## src/rtl/mem_port_arbiter.sv

```systemverilog
// ---------------------------------------------------------------------------
// mem_port_arbiter
// Two-requester arbiter in front of a single-ported synchronous RAM.
// A request is granted only in IDLE. The granted access is then driven onto
// the RAM for exactly one cycle (ACC). A read then waits in RSP until the RAM
// data is valid and delivers it to the owning requester.
// Ties are broken round-robin using the last winner.
//
// Ports
//   clk_i, reset_i          clock, synchronous active-high reset
//   hold_i                  blocks new grants; an in-flight access completes
//   mN_req_i/we_i/addr_i/wdata_i   requester N access request fields
//   mN_gnt_o                one-cycle grant pulse (combinational, IDLE only)
//   mN_rvalid_o/rdata_o     read-data-valid pulse and held read data
//   ram_adr_o/wen_o/dat_o   shared RAM address, write enable, write data
//   ram_dat_i               RAM read data, READ_LAT cycles after the address
//   busy_o                  high in any state other than IDLE
// ---------------------------------------------------------------------------
module mem_port_arbiter #(
   parameter int ADDR_W   = 32,
   parameter int DATA_W   = 32,
   parameter int READ_LAT = 1
) (
   input  logic              clk_i,
   input  logic              reset_i,
   input  logic              hold_i,
   input  logic              m0_req_i,
   input  logic              m0_we_i,
   input  logic [ADDR_W-1:0] m0_addr_i,
   input  logic [DATA_W-1:0] m0_wdata_i,
   output logic              m0_gnt_o,
   output logic              m0_rvalid_o,
   output logic [DATA_W-1:0] m0_rdata_o,
   input  logic              m1_req_i,
   input  logic              m1_we_i,
   input  logic [ADDR_W-1:0] m1_addr_i,
   input  logic [DATA_W-1:0] m1_wdata_i,
   output logic              m1_gnt_o,
   output logic              m1_rvalid_o,
   output logic [DATA_W-1:0] m1_rdata_o,
   output logic [ADDR_W-1:0] ram_adr_o,
   output logic              ram_wen_o,
   output logic [DATA_W-1:0] ram_dat_o,
   input  logic [DATA_W-1:0] ram_dat_i,
   output logic              busy_o
);

   typedef enum logic [1:0] {IDLE, ACC, RSP} state_t;

   // Extra RSP cycles to wait before the RAM data is valid.
   localparam logic [1:0] LAT_M1 = 2'(READ_LAT - 1);

   state_t              state_q, state_d;
   logic                last_q, last_d;
   logic                owner_q, owner_d;
   logic                we_q, we_d;
   logic [ADDR_W-1:0]   adr_q, adr_d;
   logic [DATA_W-1:0]   dat_q, dat_d;
   logic [1:0]          cnt_q, cnt_d;
   logic [DATA_W-1:0]   rdata0_q, rdata0_d;
   logic [DATA_W-1:0]   rdata1_q, rdata1_d;

   logic grantAllowed;
   logic pick1;
   logic rspDone;

   // Grant decision. On a tie m1 wins only when m0 won last time.
   // Grants are suppressed while reset is asserted.
   assign grantAllowed = (state_q == IDLE) && !hold_i && !reset_i;
   assign pick1        = m1_req_i && (!m0_req_i || !last_q);
   assign m0_gnt_o     = grantAllowed && m0_req_i && !pick1;
   assign m1_gnt_o     = grantAllowed && pick1;

   // Read completion is flagged in the last RSP cycle.
   // The RAM data is forwarded straight through so rdata and rvalid line up.
   assign rspDone      = (state_q == RSP) && (cnt_q == 2'd0) && !reset_i;
   assign m0_rvalid_o  = rspDone && !owner_q;
   assign m1_rvalid_o  = rspDone && owner_q;
   assign m0_rdata_o   = m0_rvalid_o ? ram_dat_i : rdata0_q;
   assign m1_rdata_o   = m1_rvalid_o ? ram_dat_i : rdata1_q;

   // The address and data registers only change at a grant.
   // They therefore hold their last values outside ACC without extra muxing.
   assign ram_adr_o    = adr_q;
   assign ram_dat_o    = dat_q;
   assign ram_wen_o    = (state_q == ACC) && we_q && !reset_i;
   assign busy_o       = (state_q != IDLE);

   always_comb begin
      state_d  = state_q;
      last_d   = last_q;
      owner_d  = owner_q;
      we_d     = we_q;
      adr_d    = adr_q;
      dat_d    = dat_q;
      cnt_d    = cnt_q;
      rdata0_d = rdata0_q;
      rdata1_d = rdata1_q;
      case (state_q)
         IDLE: begin
            if (m0_gnt_o || m1_gnt_o) begin
               state_d = ACC;
               owner_d = pick1;
               last_d  = pick1;
               we_d    = pick1 ? m1_we_i    : m0_we_i;
               adr_d   = pick1 ? m1_addr_i  : m0_addr_i;
               dat_d   = pick1 ? m1_wdata_i : m0_wdata_i;
            end
         end
         ACC: begin
            state_d = we_q ? IDLE : RSP;
            cnt_d   = LAT_M1;
         end
         RSP: begin
            if (cnt_q == 2'd0) begin
               state_d = IDLE;
               if (owner_q) rdata1_d = ram_dat_i;
               else         rdata0_d = ram_dat_i;
            end else begin
               cnt_d = cnt_q - 2'd1;
            end
         end
         default: state_d = IDLE;
      endcase
   end

   // Reset aborts any in-flight access.
   // It also leaves m0 the winner of the first tie.
   always_ff @(posedge clk_i) begin
      if (reset_i) begin
         state_q  <= IDLE;
         last_q   <= 1'b1;
         owner_q  <= 1'b0;
         we_q     <= 1'b0;
         adr_q    <= '0;
         dat_q    <= '0;
         cnt_q    <= 2'd0;
         rdata0_q <= '0;
         rdata1_q <= '0;
      end else begin
         state_q  <= state_d;
         last_q   <= last_d;
         owner_q  <= owner_d;
         we_q     <= we_d;
         adr_q    <= adr_d;
         dat_q    <= dat_d;
         cnt_q    <= cnt_d;
         rdata0_q <= rdata0_d;
         rdata1_q <= rdata1_d;
      end
   end

endmodule

```

## config.mk

```make
export PLATFORM = ihp-sg13g2
export DESIGN_NAME = mem_port_arbiter
export DESIGN_NICKNAME = d
export VERILOG_FILES = /design/src/rtl/mem_port_arbiter.sv
export SDC_FILE = /design/constraint.sdc
export NUM_CORES = 1
export LEC_CHECK = 0
export ABC_CLOCK_PERIOD_IN_PS = 1400
export BUFFER_PORTS_ARGS = -buffer_cell sg13g2_buf_4
export CAP_MARGIN = 10
export CELL_PAD_IN_SITES_DETAIL_PLACEMENT = 1
export CELL_PAD_IN_SITES_GLOBAL_PLACEMENT = 2
export CORE_ASPECT_RATIO = 0.5
export CORE_MARGIN = 24
export CORE_UTILIZATION = 31
export DETAILED_ROUTE_END_ITERATION = 12
export PLACE_DENSITY_LB_ADDON = 0.1
export SYNTH_ARGS = -nofsm -noshare
export SYNTH_HDL_FRONTEND = slang
export SYNTH_SLANG_ARGS = --single-unit
```

## constraint.sdc

```tcl
create_clock -name clk_i -period 1.4 [get_ports clk_i]
set_input_delay 0.14 -clock clk_i [delete_from_list [all_inputs] [get_ports clk_i]]
set_output_delay 0.14 -clock clk_i [all_outputs]
set_load 0.005 [all_outputs]
```

==> impl_metrics.tcl, run 1 <==
set metrics [dict create \
    critPathTopFamily "buffers and inverters" \
    peakVddDrop_mv 11.3 \
    synth_top_cell_by_area "dfrbpq_1" \
    antenna_found_initial 0 \
    synth_mux_area_share_pct 0 \
    grt_use_metal2_pct 23.4 \
    synth.top_cell.area_share_pct 53.8 \
    insertion_delay_ns 0.29 \
    worstSetupStartpointType "flop" \
    status "complete, but fails checks" \
    drc 0 \
    cp.arrival_ns 1.32 \
    drive_gt1_share_pct 34.0 \
    cp-end-kind "output pin" \
    dieArea_mm2 0.0622 \
    clkTransAtPathRegs_ns 0.02 \
    core_mm2 0.0383 \
    setup-tns-final_ns -0.753 \
    design_area_mm2 0.0219 \
    dpl_cell_area_mm2 0.0181 \
    worst_path_max_delay_cell "dfrbpq_2" \
    num_io_pins 301 \
    dieWidth_um 330 \
    synth_commonest_cells "196 x o21ai_1, 135 x dfrbpq_1, 135 x inv_1, 68 x nand2_1" \
    synthSimpleGateAreaFrac_pct 12.8 \
    hold_ws_ns 0.0359 \
    overflow 0 \
    metal4_usage_pct 0 \
    setup_slack_ns -0.0591 \
    synth_compound_area_share_pct 22.6 \
    period_share_pct 104 \
    syn_area_per_cell_um2 16.1 \
    yosys_warnings 1 \
    cp-startpoint "state_q[0]$_SDFFE_PP0P_" \
    path_class "flop to output pin" \
    cts.path.max_buffers 3 \
    switchingPower_mw 2.28 \
    synth-main-ff-cell "dfrbpq_1" \
    cts.htree.levels 5 \
    clockPowerShare_pct 50.8 \
    combPwrFrac_pct 8.2 \
    cellLeakagePower_nw 1110 \
    routed_wl_um 40000 \
    synth_most_common_cell "o21ai_1" \
    grt_pass1_vias 7782 \
    setup_violations 43 \
    synth_area_mm2 0.0123 \
    cap_violations 0 \
    r2r-start "state_q[0]$_SDFFE_PP0P_" \
    globalplace.congestion 0.552 \
    path_max_fanout 7 \
    fillCellCount 2477 \
    hpwlAfterDp_um 31300 \
    cts_tree "done" \
    pre_cts_ws_ns 0.0458 \
    min_from "ram_dat_i[13]" \
    p_seq_share_pct 40.9 \
    violations "fanout limit, setup timing" \
    fmax_mhz 685 \
    worst_pin_slew_ns 0.247 \
    metal3_usage_pct 11.2 \
    start_util_pct 32.1 \
    avgRoutedWirePerCell_um 29.0 \
    ys_types 21 \
    grt_pass1_wl_um 59100 \
    finalCoreUtilization_pct 57.3 \
    powerDensity_mw_per_mm2 611 \
    synthXorXnorAreaFrac_pct 0 \
    grt_start_max_net_pins 17 \
    crit_path_cell_trace "nand2b_2 > nor4_2 > buf_8 > buf_1 > buf_2 > nand2_2 > o21ai_1 > buf_4" \
    swShare_pct 17.0 \
    relSlewSlack_pct 90.2 \
    skew_ns 0.00578 \
    busiest_layer "Metal2" \
    die_y_um 189 \
    synth_cells 764 \
    path_buf_inv 4 \
    yosysSeqAreaShare_pct 53.8 \
    drv_fanout 1 \
    antenna_left 0 \
    slowest_delay_ns 0.18 \
    cts_root_buffer "buf_16" \
    tapCellCount 0 \
    nNetsFinal 1543 \
    rsz0062_at_grt "true" \
    cts_buffers 49 \
    cts.sinks 135 \
    antennaDiodeCount 0 \
    drtIter0Drc 372 \
    vias_per_cell 5.12 \
    min_period_ns 1.46 \
    dr.pass1.iters 4 \
    gr-usage-all-layers_pct 8.32 \
    io_buffers 300 \
    rows 36 \
    internal_power_mw 11.1 \
    cp.required_ns 1.26 \
    synth.area.top_cells "dfrbpq_1 54%, o21ai_1 14%, a221oi_1 7.7%, nand3b_1 6.7%, inv_1 6.0%" \
    hold_viol 0 \
    synth_comb_area_leader "compound AO/OA/AOI/OAI gates" \
    synth_seq_cells 135 \
    finalMaxSlewViolations 0 \
    vias 7068 \
    areaGrowthSynthToFinish_pct 78.3 \
    holdCritPathClass "primary input to flop" \
]
-- cells in the final DEF (no fill, tap or decap), types with 4 or more instances in the layout --
cell type      Yosys  layout
tiehi              1     135
buf_16             0      63
or2_1              4       4
dfrbpq_1         135     132
a221oi_1          65      65
nor3_1             4       4
nand2_1           68      14
buf_2             20      22
inv_1            135     142
nor2_1             4       4
nand2_2            0      54
buf_4              6     306
dlygate4sd3_1      0       9
buf_1             45     129
nand3b_1          65      65
o21ai_1          196     196
buf_8              0      18
-- cell families (layout without fill, tap and decap cells) --
logic type             Yosys count  after routing
DFF                            135            135
and+or+nand+nor                156            156
buffers and inverters          206            689
other                            1            135
AOI/OAI and AO/OA              266            266
-- area by class of cell --
| type | count | area, µm² | share of cell area (%) |
|---|---|---|---|
| clock buffers | 49 | 2220 | 10.1 |
| clock inverters | 7 | 38.1 | 0.174 |
| inverters | 135 | 735 | 3.35 |
| multi-input cells | 422 | 4550 | 20.7 |
| flip-flops and latches | 135 | 6620 | 30.2 |
| tie cells | 135 | 980 | 4.47 |
| repair buffers | 498 | 6780 | 30.9 |
-- power groups by stage --
stage                     Sequential (mW)  Clock [mW]  Combinational [mW]
after floorplan                      5.51           0               0.387
after global placement               5.51           0                1.02
after detailed placement             5.52           0                1.04
after CTS                            5.49        6.91                1.09
after global routing                 5.50        7.12                1.21
final                                5.48        6.81                1.10
-- flip-flops by register name (all words and copies together) (netlist names) --
name / cells
owner_q: 1
ram_adr_o: 32
cnt_q: 2
rdata0_q: 32
ram_dat_o: 32
rdata1_q: 32
state_q: 2
last_q: 1
we_q: 1
-- worst paths after layout --
kind / endpoint / slack [ns] / cells past startpoint
worst min-delay path: rdata0_q[13]$_SDFFE_PP0P_ / 0.04 / 3
worst min register to register: ram_dat_o[27]$_SDFFE_PP0P_ / 0.30 / 2
worst max-delay path: m0_rdata_o[10] / -0.06 / 8
worst max register to register: rdata0_q[30]$_SDFFE_PP0P_ / 0.07 / 12
-- through the flow --
stage,std cells,power (mW)
after detailed placement,1242,6.56
after floorplan,898,5.89
final,1381,13.4
after CTS,1352,13.5
after global routing,1381,13.8
after global placement,1242,6.54
-- what timing repair did --
item / 4_1_cts / 5_1_grt
setup endpoints to repair: 67 / 85
gates cloned: 0 / 0
resized for setup: 96 / 36
hold buffers: 9 / 0
setup buffers: 45 / 35
endpoints found under the hold margin: 9 / 0
pin swaps: 35 / 17
-- metal layers --
metal	vias to the layer above	wire, µm
Metal1	3833	-
Metal2	3184	25300
Metal3	51	14500
Metal4	0	280
Metal5	-	0
-- worst reg2reg max path: stages (launching register included) --
cell,delay [ns]
dfrbpq_2,0.18
nand2b_2,0.13
nor4_2,0.16
buf_8,0.13
buf_16,0.09
buf_16,0.08
nand2_2,0.05
buf_1,0.07
buf_1,0.06
buf_2,0.07
buf_2,0.07
buf_2,0.07
o21ai_1,0.04
No activity file was read; power rests on OpenSTA's default activity.
==> run 2: changes to the inputs <==
TNS_END_PERCENT = 5   (was default)
==> impl_metrics.tcl, run 2 (synthesized netlist as in run 1, its figures left out) <==
set metrics [dict create \
    final_common_cell "buf_4" \
    grt_pass1_vias 7601 \
    globalplace.congestion 0.552 \
    dr.pass1.iters 4 \
    path_class "flop to output pin" \
    nNetsFinal 1492 \
    holdCritPathClass "primary input to flop" \
    antenna_found_initial 0 \
    finalMaxSlewViolations 0 \
    cts_buffers 49 \
    setup_violations 40 \
    setup_slack_ns -0.0418 \
    status "complete, but fails checks" \
    fmax_mhz 694 \
    drive_gt1_share_pct 34.1 \
    hpwlAfterDp_um 31300 \
    avgRoutedWirePerCell_um 29.0 \
    violations "fanout limit, setup timing" \
    insertion_delay_ns 0.29 \
    layout_common_cells "308 x buf_4, 196 x o21ai_1, 142 x inv_1, 135 x tiehi, 132 x dfrbpq_1" \
    cellLeakagePower_nw 1140 \
    routed_wl_um 38600 \
    drv_fanout 1 \
    tapCellCount 0 \
    num_io_pins 301 \
    cp.arrival_ns 1.30 \
    grt_start_max_net_pins 17 \
    cp-startpoint "state_q[0]$_SDFFE_PP0P_" \
    min_period_ns 1.44 \
    swShare_pct 16.9 \
    core_mm2 0.0383 \
    grt_pass1_wl_um 57400 \
    cts.sinks 135 \
    die_y_um 189 \
    start_util_pct 32.1 \
    period_share_pct 103 \
    dieWidth_um 330 \
    fin_cells 1330 \
    vias_per_cell 5.11 \
    powerDensity_mw_per_mm2 627 \
    cp-end-kind "output pin" \
    overflow 0 \
    r2r-start "state_q[0]$_SDFFE_PP0P_" \
    cts_root_buffer "buf_16" \
    worstSetupStartpointType "flop" \
    hold_viol 0 \
    cts.htree.levels 5 \
    switchingPower_mw 2.26 \
    drtIter0Drc 348 \
    rows 36 \
    path_max_fanout 8 \
    power_mw 13.4 \
    antennaDiodeCount 0 \
    vias 6801 \
    clkTransAtPathRegs_ns 0.02 \
    gr-usage-all-layers_pct 8.09 \
    min_from "ram_dat_i[28]" \
    io_buffers 300 \
    antenna_left 0 \
    internal_power_mw 11.1 \
    cp.required_ns 1.26 \
    rsz0062_at_grt "true" \
    cts_tree "done" \
    areaGrowthSynthToFinish_pct 73.7 \
    place_inst 1242 \
    clockPowerShare_pct 50.8 \
    dieArea_mm2 0.0622 \
    cts.path.max_buffers 3 \
    peakVddDrop_mv 22.5 \
    relSlewSlack_pct 90.2 \
    skew_ns 0.00755 \
    cap_violations 0 \
    worst_pin_slew_ns 0.246 \
    combPwrFrac_pct 8.2 \
    p_seq_share_pct 41.0 \
    drc 0 \
]
-- run 2: critical path, cell delays in order (launching register included) --
cell      delay (ns)
dfrbpq_2        0.18
nand2b_2        0.13
nor4_2          0.17
buf_8           0.13
buf_16          0.09
buf_16          0.07
nand2_2         0.05
o21ai_1         0.06
buf_4           0.13
-- run 2: cell type report --
type                    instances  area [µm²]
tie cells                     135         980
clock inverters                 7        38.1
multi-input cells             422        4540
clock buffers                  49        2220
fillers                      2461       16900
repair buffers                447        6230
inverters                     135         735
flip-flops and latches        135        6620
-- run 2: metal layers --
layer   wire, µm  global-route usage [%]  vias up  part of all wire, %
Metal1         -                       -     3725                    -
Metal2     24200                    22.6     3023                   63
Metal3     14100                    11.0       53                   37
Metal4       277                       0        0                 0.72
Metal5         0                       0        -                    0
-- run 2: repair_timing --
action                                  in CTS  in global routing
endpoints found under the hold margin       13                  4
pin swaps                                   20                 15
endpoints found under the setup margin      67                 66
gates resized for setup                     78                 24
setup buffers                               14                  4
hold buffers                                13                  4
gates cloned                                 0                  0
-- run 2: metrics by stage --
stage	util (%)	hold WS [ns]	setup TNS [ns]	cell area, µm²	worst slack [ns]
final	55.8	0.0267	-0.574	21400	-0.0418
after global routing	55.8	0.0000268	-6.21	21400	-0.148
after global placement	47.3	0.292	0	18100	0.106
after floorplan	-	0.249	0	13300	0.338
after CTS	55.3	0.000204	-2.50	21200	-0.0700
after detailed placement	47.3	0.294	0	18100	0.0458
-- run 2: final timing paths --
path                                end  slack, ns  depth (start not counted)
max reg2reg   rdata0_q[30]$_SDFFE_PP0P_       0.13                         11
min           rdata1_q[28]$_SDFFE_PP0P_       0.03                          3
min reg2reg  ram_dat_o[27]$_SDFFE_PP0P_       0.30                          2
max                      m0_rdata_o[27]      -0.04                          8
-- run 2: power groups by stage --
stage	Clock, mW	Sequential (mW)	Combinational, mW
final	6.80	5.48	1.10
after CTS	6.91	5.49	1.09
after global placement	0	5.51	1.02
after floorplan	0	5.51	0.387
after detailed placement	0	5.52	1.04
after global routing	7.12	5.50	1.21
